--- src/rtl/rom_is_tx.sv ---
// ---------------------------------------------------------------------------
// rom_is_tx -- instruction ROM transmitter
//
// Locks to the CTC 56-bit frame using the sync window (high T45..T54),
// shifts in an 8-bit ROM address from ia at T19..T26, fetches the 10-bit
// word at T27 and drives it LSB first onto the shared is line at T45..T54.
// Several instances share the is line; each one watches the resolved line
// (is_in) for ROM-select words and only the selected instance drives.
//
// Parameters
//   ROM_ID    3-bit chip number matched by a ROM-select word
//   ROM_INIT  image name for the 256x10 array (contents preloaded externally)
//
// Ports
//   cph2      in   system clock, all state on posedge
//   rst       in   synchronous reset, active-high
//   sync      in   CTC sync, high T45..T54 of each frame
//   ia        in   serial ROM address from CTC, LSB first
//   is_in     in   resolved shared is line, monitored for ROM-select
//   is_out    out  serial instruction bit, 0 when is_oe=0
//   is_oe     out  drive enable for is_out
//   active    out  this ROM is the selected ROM
//   locked    out  frame timing locked
//   sync_err  out  sticky: sync mismatch seen since reset
// ---------------------------------------------------------------------------
module rom_is_tx #(
    parameter logic [2:0] ROM_ID   = 3'd0,
    parameter string      ROM_INIT = "rom0.hex"
) (
    input  logic cph2,
    input  logic rst,
    input  logic sync,
    input  logic ia,
    input  logic is_in,
    output logic is_out,
    output logic is_oe,
    output logic active,
    output logic locked,
    output logic sync_err
);

    typedef enum logic {
        ST_UNSYNC = 1'b0,
        ST_RUN    = 1'b1
    } state_t;

    state_t     state_q, state_d;
    logic [5:0] cnt_q, cnt_d;
    logic [6:0] ia_sh_q, ia_sh_d;     // address bits 0..6 collected before T26
    logic [7:0] adr_q, adr_d;
    logic [9:0] sh_q, sh_d;           // is line capture for ROM-select decode
    logic [9:0] word_q;
    logic       sync_d_q;
    logic       full_q, full_d;       // a complete frame has been fetched since lock
    logic       active_q, active_d;
    logic       sync_err_q, sync_err_d;

    logic [9:0] mem [256];

    logic       in_win;
    logic       run_ok;
    logic       fetch_en;
    logic [5:0] bit_off;

    assign in_win   = (cnt_q >= 6'd45) && (cnt_q <= 6'd54);
    // RUN and the sync line agrees with where the counter says we are
    assign run_ok   = (state_q == ST_RUN) && (sync == in_win);
    assign fetch_en = run_ok && (cnt_q == 6'd27);
    assign bit_off  = cnt_q - 6'd45;

    always_comb begin
        state_d    = state_q;
        cnt_d      = cnt_q;
        ia_sh_d    = ia_sh_q;
        adr_d      = adr_q;
        sh_d       = sh_q;
        full_d     = full_q;
        active_d   = active_q;
        sync_err_d = sync_err_q;

        case (state_q)
            ST_UNSYNC: begin
                // the rising-edge cycle is T45, so the counter resumes at 46;
                // the rest of this frame is partial and must not emit or decode
                if (sync && !sync_d_q) begin
                    state_d = ST_RUN;
                    cnt_d   = 6'd46;
                    full_d  = 1'b0;
                end
            end
            ST_RUN: begin
                if (!run_ok) begin
                    // counter holds; a fresh rising edge is needed to relock
                    state_d    = ST_UNSYNC;
                    sync_err_d = 1'b1;
                end else begin
                    cnt_d = (cnt_q == 6'd55) ? 6'd0 : cnt_q + 6'd1;
                    if ((cnt_q >= 6'd19) && (cnt_q <= 6'd25))
                        ia_sh_d = {ia, ia_sh_q[6:1]};
                    if (cnt_q == 6'd26)
                        adr_d = {ia, ia_sh_q};
                    if (cnt_q == 6'd27)
                        full_d = 1'b1;
                    if (in_win)
                        sh_d = {is_in, sh_q[9:1]};
                    // only a frame whose whole window was captured may select
                    if ((cnt_q == 6'd55) && full_q && (sh_q[6:0] == 7'b0010000))
                        active_d = (sh_q[9:7] == ROM_ID);
                end
            end
            default: state_d = ST_UNSYNC;
        endcase
    end

    always_ff @(posedge cph2) begin
        if (rst) begin
            state_q    <= ST_UNSYNC;
            cnt_q      <= 6'd0;
            ia_sh_q    <= 7'd0;
            adr_q      <= 8'd0;
            sh_q       <= 10'd0;
            sync_d_q   <= 1'b0;
            full_q     <= 1'b0;
            active_q   <= (ROM_ID == 3'd0);
            sync_err_q <= 1'b0;
        end else begin
            state_q    <= state_d;
            cnt_q      <= cnt_d;
            ia_sh_q    <= ia_sh_d;
            adr_q      <= adr_d;
            sh_q       <= sh_d;
            sync_d_q   <= sync;
            full_q     <= full_d;
            active_q   <= active_d;
            sync_err_q <= sync_err_d;
        end
    end

    // registered ROM read, one fetch per frame at T27
    always_ff @(posedge cph2) begin
        if (rst)
            word_q <= 10'd0;
        else if (fetch_en)
            word_q <= mem[adr_q];
    end

    assign is_oe    = (state_q == ST_RUN) && active_q && in_win && full_q;
    assign is_out   = is_oe && word_q[bit_off[3:0]];
    assign active   = active_q;
    assign locked   = (state_q == ST_RUN);
    assign sync_err = sync_err_q;

endmodule

--- config.mk ---
export PLATFORM = ihp-sg13g2
export DESIGN_NAME = rom_is_tx
export DESIGN_NICKNAME = d
export VERILOG_FILES = /design/src/rtl/rom_is_tx.sv
export SDC_FILE = /design/constraint.sdc
export NUM_CORES = 1
export LEC_CHECK = 0
export ABC_AREA = 1
export BUFFER_PORTS_ARGS = -buffer_cell sg13g2_buf_2
export CORE_MARGIN = 22
export CORE_UTILIZATION = 45
export CTS_CLUSTER_DIAMETER = 150
export DETAILED_ROUTE_END_ITERATION = 10
export PLACE_DENSITY = 0.63
export SLEW_MARGIN = 0
export SYNTH_ARGS = -nofsm -noshare
export SYNTH_HDL_FRONTEND = slang
export SYNTH_SLANG_ARGS = --single-unit
--- constraint.sdc ---
create_clock -name cph2 -period 1.08 [get_ports cph2]
set_input_delay 0 -clock cph2 [delete_from_list [all_inputs] [get_ports cph2]]
set_output_delay 0 -clock cph2 [all_outputs]
set_load 0.02 [all_outputs]
Word level (Yosys, flattened, before mapping)
Index checks and enable logic that the tools add are counted.
{"block": "word_totals", "output_inout_bits": 5, "register_bits": 31}
{"block": "op_classes", "order_cmp": 3, "n_eq_ne": 7, "n_reduce_logical": 17, "n_addsub": 2, "muxes": 13, "n_bitwise": 2}
{"operator": "two-way mux 6 bit", "n": 3}
{"operator": "case mux 6 bit (2 select lines)", "n": 1}
{"operator": "logical AND 1 bit", "n": 10}
{"operator": "AND reduction 3 bit", "n": 3}
{"operator": "== test 7 x 5 -> 1 bit, second input constant", "n": 1}
{"operator": "adder 6 x 1 -> 6 bit, second input constant", "n": 1}
{"operator": "== test 6 x 5 -> 1 bit, second input constant", "n": 1}
{"operator": "== test 6 bit, second input constant", "n": 1}
{"operator": ">= comparator 6 bit, second input constant", "n": 1}
{"operator": "<= comparator 6 bit, second input constant", "n": 1}
{"operator": "two-way mux 1 bit", "n": 6}
{"operator": "less-than comparator 4 x 5 -> 1 bit, second input constant", "n": 1}
{"operator": "binary-select mux 1 bit (select 4 bit)", "n": 1}
{"operator": "!= test 2 x 1 -> 1 bit, second input constant", "n": 2}
{"operator": "case mux 1 bit (2 select lines)", "n": 2}
{"operator": "AND reduction 2 bit", "n": 2}
{"operator": "subtractor 4 bit, second input constant", "n": 1}
{"operator": "logical NOT 3 bit", "n": 1}
{"operator": "!= test 2 bit, second input constant", "n": 1}
{"operator": "inverter 1 bit", "n": 2}
{"operator": "== test 1 bit", "n": 1}
{"operator": "logical NOT 1 bit", "n": 1}

Longest topological paths before layout
Gate-level depths: netlist (run 1).
{"block": "logic_depth", "ltp_word": 6, "ltp_mapped": 11, "depth_no_buf": 11}

Least setup slack after synthesis (run 1)
OpenSTA, ideal clock, no wires.
{"block": "synth_path", "path_type": "reg-to-reg", "startpoint": "register cnt_q[4]", "endpoint": "register cnt_q[3]", "arrival_time_ns": 0.836, "stages_incl_launch_ff": 11, "setup_time_ns": 0.120, "required_ns": 0.960, "n_path_buf": 0, "slack_ns": 0.124, "path_cell_list": "dfrbpq_1 -> nand2_2 -> inv_2 -> nand3_1 -> nand2_2 -> nand2_2 -> nand2_2 -> nand2_2 -> nand2_2 -> nand3_1 -> nand2_1"}
{"block": "synth_between", "elab_chain_cells": 6, "word_cells_on_any_way": 11, "cone_classes": "order compare: 2; eq/ne: 3; mux: 3; reduce/logical: 3"}
{"item": "start: declaration", "line": "48", "text": "logic [5:0] cnt_q, cnt_d;"}
{"item": "start signal: assignment", "line": "128", "text": "cnt_q <= cnt_d;"}
{"item": ">= comparator 6 bit or <= comparator 6 bit (tied branches)", "line": "65", "text": "assign in_win = (cnt_q >= 6'd45) && (cnt_q <= 6'd54);"}
{"item": "logical AND 1 bit", "line": "65"}
{"item": "== test 1 bit", "line": "67", "text": "assign run_ok = (state_q == ST_RUN) && (sync == in_win);"}
{"item": "logical AND 1 bit", "line": "67"}
{"item": "!= test 2 x 1 -> 1 bit (no line)"}
{"item": "AND reduction 2 bit (no line)"}
Several ways; a longest one is shown, not always the timed one. The select of a mux whose other input is x is not followed.
A chain may end at the register's enable or synchronous reset.

Worst setup path after layout (run 1)
{"block": "layout_path", "startpoint": "register cnt_q[2]", "endpoint": "register cnt_q[4]"}
Same word-level chain as after synthesis.

==> results of run 1 <==
per-layer routing:
metal,routed length [µm],vias up,global-route usage
Metal1,-,588,-
Metal2,2090,449,0.101
Metal3,1420,18,0.0635
Metal4,56,0,0
Metal5,0,-,0
worst min-delay path, stage by stage (launching register included):
cell,delay [ns]
dfrbpq_1,0.20
inv_1,0.03
a21oi_1,0.05
stage by stage:
step                      setup WS [ns]  total power [mW]  area (µm²)  TNS (ns)
final                          -0.00983              1.52        2620   -0.0195
after global routing             -0.106              1.58        2620     -1.42
after detailed placement       -0.00822              1.23        2310   -0.0119
after floorplan                   0.124              1.19        2180         0
after CTS                       0.00356              1.51        2450         0
after global placement           0.0207              1.23        2310         0
power by group through the flow:
stage | combinational [mW] | clock, mW | sequential (mW)
after global placement | 0.116 | 0 | 1.11
after detailed placement | 0.118 | 0 | 1.11
final | 0.149 | 0.279 | 1.09
after global routing | 0.167 | 0.318 | 1.09
after floorplan | 0.0833 | 0 | 1.11
after CTS | 0.126 | 0.292 | 1.09
state kept, by name (all words and copies together) (netlist names):
signal	count
active	1
cnt_q	6
full_q	1
locked	1
sh_q	10
sync_d_q	1
sync_err	1
cells in the final DEF (no fill, tap or decap), drive strengths merged:
master	synthesis	final
nor3	2	2
dfrbpq	21	21
a21oi	21	21
nand3	20	20
tielo	1	1
nor2b	2	2
nor4	1	1
buf	5	42
inv	23	26
o21ai	13	13
nand3b	1	1
tiehi	1	21
a21o	1	1
nor2	12	12
xnor2	1	1
nand4	1	1
nand2	17	17
dlygate4sd3	0	3
kinds of logic (layout without fill, tap and decap cells):
logic type | count (synthesis) | in the layout
and+or+nand+nor | 56 | 56
AOI/OAI and AO/OA | 35 | 35
buffers and inverters | 28 | 71
DFF | 21 | 21
other | 2 | 22
xor gates and xnor gates | 1 | 1
repair_timing:
action                                 4_1_cts  5_1_grt
setup buffers                                3       14
resized for setup                            3       15
hold buffers                                 3        0
setup endpoints to repair                    7       21
cloned                                       0        0
pin swaps                                    0        8
endpoints found under the hold margin        6        0
path summary, 6_finish.rpt:
path	endpoint	slack (ns)
worst max-delay path	cnt_q[4]$_SDFFE_PP0P_	-0.01
worst min-delay path	sync_err$_SDFFE_PP0P_	0.30
worst max register to register	cnt_q[4]$_SDFFE_PP0P_	-0.01
worst min register to register	sync_err$_SDFFE_PP0P_	0.30
area by class of cell:
class	count	area, µm²	share of cell area
clock buffer	5	45.4	0.0173
clock inverter	3	16.3	0.00624
inverter	23	131	0.0499
multi-input combinational	92	856	0.327
sequential	21	1040	0.397
tie	22	160	0.0610
timing repair buffer	40	370	0.141
==> metrics.cfg, run 1 <==
[yosys]
syn_area_per_cell_um2=14.2
yosys.area_share.simple=0.238
synth.lib_cells_used.distinct=20
synthesis.area_um2=2030
ys.flop_type=dfrbpq_1
synthTopCellsByArea=dfrbpq_1, a21oi_1, nand3_1
synth_compound_area_frac=0.158
synth_xor_xnor_area_share=0.00714
synth.top_cell.area_share=0.506
yosysSeqAreaShare=0.506
synth_comb_area_leader=simple AND/OR/NAND/NOR gates
ys_ff_latch=21
yosysTopAreaCell=dfrbpq_1
synth_mux_area_frac=0
netlist_instances=143
yosys_warnings=2
synthMostInstantiatedCell=inv_1
synth_common_cells=inv_1, a21oi_1, dfrbpq_1

[worst_hold_path]
min_path_type=register to register
hold_start=sync_err$_SDFFE_PP0P_
min_path_cells=2

[power_and_ir_drop]
powerDensity_nw_per_um2=582
power_frac_seq=0.718
comb_power_share=0.098
p_int_mw=1.24
switching_share=0.186
leakage_nw=114
p_sw_mw=0.283
clockPowerShare=0.184
vdd_drop_max_v=0.00384

[setup_path]
start_kind=register
crit_required_ns=1.16
worstSetupPathType=register to register
crit_cells=8
regToRegStartpoint=cnt_q[2]$_SDFFE_PP0P_
cp_slowest_cell=dfrbpq_2
r2r_cells=8
critPathTopFamily=simple AND/OR/NAND/NOR gates
cp_num_buf_inv=1
cp.arrival_ns=1.17
crit_path_end_kind=register
cpPeakStageDelay_ns=0.22
cp_common_cell=nand3_1
cp_max_fo=5
cp-startpoint=cnt_q[2]$_SDFFE_PP0P_
crit_path_cell_trace=nand3_1, nand3_1, nand3_1, nand2_2, nand2_2, buf_8, nand3_1, a21oi_1

[floorplan]
coreArea_um2=4290
placementRows=17
io_pins=10
floorplan.die_area_um2=12400
die_h_um=111
start_util=0.474
nWellTaps=0
die_width_um=111

[sta]
timing.fmax_mhz=918
whs_ns=0.304
fin_skew_ns=0.0174
drv_fanout=0
drv_slew=0
rsz0062_at_grt=yes
hold_violations=0
fin_crit_sh=1.01
finalCriticalPeriod_ns=1.09
slew_headroom=0.916
setup_viol=2
postLayoutSetupSlackWorst_ns=-0.00983
tightestPinTransition_ns=0.210

[finish]
num_antenna_cells=0
fin_cells=206
area.growth.synth_to_final_pct=28.7
fillers=246
nets=210
finish.utilization=0.610
drive_above_1_share=0.194

[global_routing]
grt_pass1_vias=930
grt_max_degree=9
track_usage=0.0401
grt_pass1_wl_mm=5.41
antenna_found_initial=0
grt_overflow=0

[clock_network]
ctsLongestPathBuffers=2
cts_tree=built
h-tree-depth=2
cts_sinks=21
numCtsBuffers=5
clk_pin_slew_ns=0.08
root_buffer=buf_2
clk_latency_ns=0.21

[detailed_routing]
wirelength_mm=3.56
first_pass_iters=4
routedWlPerCell_um=17.3
drtAntennaViolNets=0
via_count=1055
drc=0
dr.first_iter.drc_count=59
via_per_inst=5.12

[placement]
io_buffers=7
placedCellCount=178
place_hpwl_mm=2.52
routabilityCongestion=0.482

[outcome]
outcome=finished with violations
violations=negative setup slack

[flow_run]
drv_cap=0

Power figures use the tool's default switching activity.
==> inputs of run 2 (changes only) <==
Settings changed: CELL_PAD_IN_SITES_DETAIL_PLACEMENT set to 0, CELL_PAD_IN_SITES_GLOBAL_PLACEMENT set to 1, PLACE_DENSITY 0.63 to 0.78.
==> run 2 against run 1 <==
Net effect: the run now ends clean; clock-buffer cell count unchanged; via count up 1.9%; maximum frequency up 3.0%; critical path depth up 1; non-clock buffer count down 7; clock power down 4%.
==> metrics.cfg, run 2 (synthesized netlist as in run 1, its figures left out) <==
[global_routing]
track_usage=0.0413
antenna_found_initial=0
grt_pass1_vias=989
grt_max_degree=9
grt_pass1_wl_mm=5.66
grt_overflow=0

[detailed_routing]
drc=0
drtAntennaViolNets=0
first_pass_iters=4
routedWlPerCell_um=18.2
via_per_inst=5.40
dr.first_iter.drc_count=93
via_count=1075
wirelength_mm=3.62

[sta]
slew_headroom=0.839
tightestPinTransition_ns=0.404
fin_skew_ns=0.00697
setup_viol=0
finalCriticalPeriod_ns=1.06
drv_slew=0
rsz0062_at_grt=yes
whs_ns=0.0151
drv_fanout=0
timing.fmax_mhz=945
fin_crit_sh=0.979
postLayoutSetupSlackWorst_ns=0.0222
hold_violations=0

[setup_path]
r2r_cells=9
r2r_setup_slack_ns=0.02
cp.arrival_ns=1.14
regToRegStartpoint=cnt_q[5]$_SDFFE_PP0P_
rr_endpoint=cnt_q[4]$_SDFFE_PP0P_
cp_max_fo=5
start_kind=register
crit_required_ns=1.16
crit_path_end_kind=register
worstSetupPathType=register to register

[power_and_ir_drop]
vdd_drop_max_v=0.00362
power_mw=1.51
leakage_nw=115
powerDensity_nw_per_um2=581

[clock_network]
cts_tree=built
cts_sinks=21
ctsLongestPathBuffers=2
clk_latency_ns=0.20
h-tree-depth=2
clk_pin_slew_ns=0.07
numCtsBuffers=5
root_buffer=buf_2

[finish]
top_register=sh_q
finish.utilization=0.606
largest_reg_flops=10
reg.largest.list=sh_q (10), cnt_q (6)
area.growth.synth_to_final_pct=27.8
num_antenna_cells=0
final_common_cell=inv_1
drive_above_1_share=0.231
layout.cells.most_common_list=inv_1, tiehi, nand3_1
fin_cells=199
nets=203

[floorplan]
die_h_um=111
coreArea_um2=4290
start_util=0.474
die_width_um=111
nWellTaps=0
placementRows=17
io_pins=10
floorplan.die_area_um2=12400

[placement]
routabilityCongestion=0.483
pre_cts_slack_ns=0.0309
io_buffers=7
placedCellCount=182
place_hpwl_mm=2.53

[worst_hold_path]
hold_end=sh_q[9]$_SDFFE_PP0P_
hold_start=is_in
min_path_cells=3
min_path_type=primary input to register

[flow_run]
drv_cap=0

[outcome]
outcome=complete, no violations

[run 2: power by group]
group	total [mW]	internal [mW]	switching, mW
sequential	1.09	1.08	0.0156
clock	0.268	0.101	0.167
combinational	0.147	0.0522	0.0943
[run 2: how the worst max path moves through the flow]
stage,startpoint,end,slack (ns)
floorplan,cnt_q[4]$_SDFFE_PP0P_,cnt_q[3]$_SDFFE_PP0P_,0.12
global placement,cnt_q[5]$_SDFFE_PP0P_,cnt_q[4]$_SDFFE_PP0P_,0.05
detailed placement,cnt_q[5]$_SDFFE_PP0P_,cnt_q[4]$_SDFFE_PP0P_,0.03
CTS,cnt_q[2]$_SDFFE_PP0P_,cnt_q[4]$_SDFFE_PP0P_,0.01
global route,cnt_q[5]$_SDFFE_PP0P_,cnt_q[2]$_SDFFE_PP0P_,-0.09
finish,cnt_q[5]$_SDFFE_PP0P_,cnt_q[4]$_SDFFE_PP0P_,0.02
[run 2: worst max-delay path, cell delays in order (launching register included)]
cell and delay, ns:
dfrbpq_2 0.22, nand2_2 0.06, inv_2 0.04, nand3_1 0.12, nand3_1 0.10, nand2_2 0.06, nand2_2 0.07, buf_2 0.10
nand3_1 0.08, a21oi_1 0.09
[run 2: area by class of cell]
cell class                      count  area (µm²)
Timing Repair Buffer               33         330
Clock buffer                        5        45.4
Sequential cell                    21        1040
Multi-Input combinational cell     92         878
Fill cell                         244        1690
Clock inverter                      3        16.3
Tie cell                           22         160
Inverter                           23         129
[run 2: layer usage]
metal   wire [µm]  GRT usage  share of wire
Metal3       1370     0.0600           0.38
Metal4        218          0          0.060
Metal2       2040      0.112           0.56
Metal5          0          0              0
[run 2: through the flow]
stage          setup TNS (ns)  area [µm²]
5_1_grt                 -1.26        2600
3_3_place_gp                0        2350
6_report                    0        2600
3_5_place_dp                0        2350
4_1_cts                     0        2430
2_1_floorplan               0        2180
[run 2: timing repair]
| item | 4_1_cts | 5_1_grt |
|---|---|---|
| endpoints found under the setup margin | 1 | 21 |
| hold buffers | 1 | 0 |
| pin swaps | 0 | 8 |
| setup buffers | 0 | 8 |
| hold endpoints to repair | 5 | 0 |
| gates resized for setup | 1 | 24 |
==> inputs of run 3 (changes only) <==
Settings changed: PLACE_DENSITY 0.78 to unset, PLACE_DENSITY_LB_ADDON set to 0.1.
==> run 3 against run 2 <==
Net effect: setup slack better by 0.020 ns; design area is 4.3% lower; global-route usage is 0.067 points lower; clock-buffer cell count stayed put; largest power group unchanged; worst hold slack better by 0.00092 ns; critical endpoint is now cnt_q[2]$_SDFFE_PP0P_; via count is 3.0% lower; die area stayed put.
==> metrics.cfg, run 3 (synthesized netlist as in run 1, its figures left out) <==
[sta]
fin_skew_ns=0.00945
slew_headroom=0.832
hold_violations=0
tightestPinTransition_ns=0.422
setup_viol=0
drv_slew=0
timing.fmax_mhz=964
postLayoutSetupSlackWorst_ns=0.0425
finalSetupTns_ns=0
whs_ns=0.0160
fin_crit_sh=0.961
drv_fanout=0
finalCriticalPeriod_ns=1.04
rsz0062_at_grt=yes

[power_and_ir_drop]
leakage_nw=119
powerDensity_nw_per_um2=605
switching_share=0.182
clockPowerShare=0.183
p_sw_mw=0.274
vdd_drop_max_v=0.00347
p_int_mw=1.23
power_frac_seq=0.726
comb_power_share=0.091

[detailed_routing]
via_count=1043
wirelength_mm=3.32
first_pass_iters=4
route.metal4.wl_um=103
dr.first_iter.drc_count=67
wl_metal2_mm=1.82
drc=0
via_per_inst=5.29
wl_metal3_mm=1.38
topRoutingLayerUsed=Metal5
routedWlPerCell_um=16.9
drtAntennaViolNets=0

[floorplan]
nWellTaps=0
placementRows=17
floorplan.die_area_um2=12400
start_util=0.474
coreArea_um2=4290
die_width_um=111
io_pins=10
die_h_um=111

[placement]
place_hpwl_mm=2.50
pre_cts_slack_ns=0.00877
io_buffers=7
routabilityCongestion=0.490
place_area_um2=2300

[setup_path]
cp_max_fo=8
critPathTopFamily=simple AND/OR/NAND/NOR gates
cp_slowest_cell=dfrbpq_2
crit_path_end_kind=register
crit_required_ns=1.17
cp.arrival_ns=1.13
crit_path_cell_trace=nand3_1, nand3_1, nand2_2, nand2_2, nand2_2, nand2_2, buf_1, nand3_1, a21oi_1
start_kind=register
cp_common_cell=nand2_2
worstSetupPathType=register to register
cpPeakStageDelay_ns=0.22
cp_num_buf_inv=1

[finish]
nets=201
drive_above_1_share=0.147
num_antenna_cells=0
layout.cells.most_common_list=inv_1, a21oi_1, tiehi
fillers=255
final_common_cell=inv_1
largest_reg_flops=10
area.growth.synth_to_final_pct=22.3
finish.utilization=0.580
reg.largest.list=sh_q (10), cnt_q (6)
fin_area_um2=2490
top_register=sh_q

[global_routing]
grt_pass1_wl_mm=5.39
antenna_found_initial=0
grt_overflow=0
grt_pass1_vias=966
track_usage=0.0406
grt_max_degree=9

[clock_network]
h-tree-depth=2
clk_pin_slew_ns=0.07
clk_latency_ns=0.21
cts_tree=built
ctsLongestPathBuffers=2
cts_sinks=21
numCtsBuffers=5
root_buffer=buf_2

[flow_run]
drv_cap=0

[outcome]
outcome=complete, no violations

[worst_hold_path]
min_path_type=primary input to register

==> run 3: cell count changes in the layout (fill, tap and decap cells not counted), sizes merged <==
cell / before / now
dlygate4sd3: 1 / 2
buf: 37 / 34
==> run 3: power by group through the flow <==
stage | sequential (mW) | clock, mW | combinational, mW
after floorplan | 1.11 | 0 | 0.0833
after global placement | 1.11 | 0 | 0.120
after detailed placement | 1.11 | 0 | 0.119
after CTS | 1.09 | 0.285 | 0.123
after global routing | 1.09 | 0.321 | 0.155
final | 1.09 | 0.275 | 0.138
==> run 3: worst reg2reg max path, stage by stage (launching register included) <==
cell and delay, ns:
dfrbpq_2 0.22, nand3_1 0.10, nand3_1 0.09, nand2_2 0.08, nand2_2 0.05, nand2_2 0.05, nand2_2 0.09, buf_1 0.10
nand3_1 0.07, a21oi_1 0.08
==> run 3: worst paths after layout <==
kind | endpoint | cells after the start | start | slack (ns)
hold reg to reg | sync_err$_SDFFE_PP0P_ | 2 | sync_err$_SDFFE_PP0P_ | 0.30
setup reg to reg | cnt_q[2]$_SDFFE_PP0P_ | 9 | cnt_q[2]$_SDFFE_PP0P_ | 0.04
hold / removal | sync_d_q$_SDFF_PP0_ | 3 | sync | 0.02
setup / recovery | cnt_q[2]$_SDFFE_PP0P_ | 9 | cnt_q[2]$_SDFFE_PP0P_ | 0.04
==> run 3: timing repair <==
| action | CTS | global route |
|---|---|---|
| pin swaps | 2 | 4 |
| setup buffers | 2 | 7 |
| gates resized for setup | 3 | 5 |
| endpoints found under the setup margin | 5 | 21 |
| hold buffers | 1 | 1 |
| hold endpoints to repair | 5 | 1 |
==> run 3: area by class of cell <==
type / count / area (µm²) / area share
Clock buffer: 5 / 45.4 / 0.0182
Clock inverter: 3 / 16.3 / 0.00657
Inverter: 23 / 127 / 0.0511
Multi-Input combinational cell: 92 / 827 / 0.333
Sequential cell: 21 / 1040 / 0.417
Tie cell: 22 / 160 / 0.0642
Timing Repair Buffer: 31 / 274 / 0.110
==> run 3: metal layers <==
metal / vias up / track usage
Metal1: 570 / -
Metal2: 437 / 0.109
Metal3: 32 / 0.0600
Metal4: 4 / 0
Metal5: - / 0
==> run 3: stage by stage <==
step / total power, mW / instances
floorplan: 1.19 / 163
global placement: 1.23 / 178
detailed placement: 1.23 / 178
CTS: 1.50 / 189
global route: 1.57 / 197
finish: 1.51 / 197
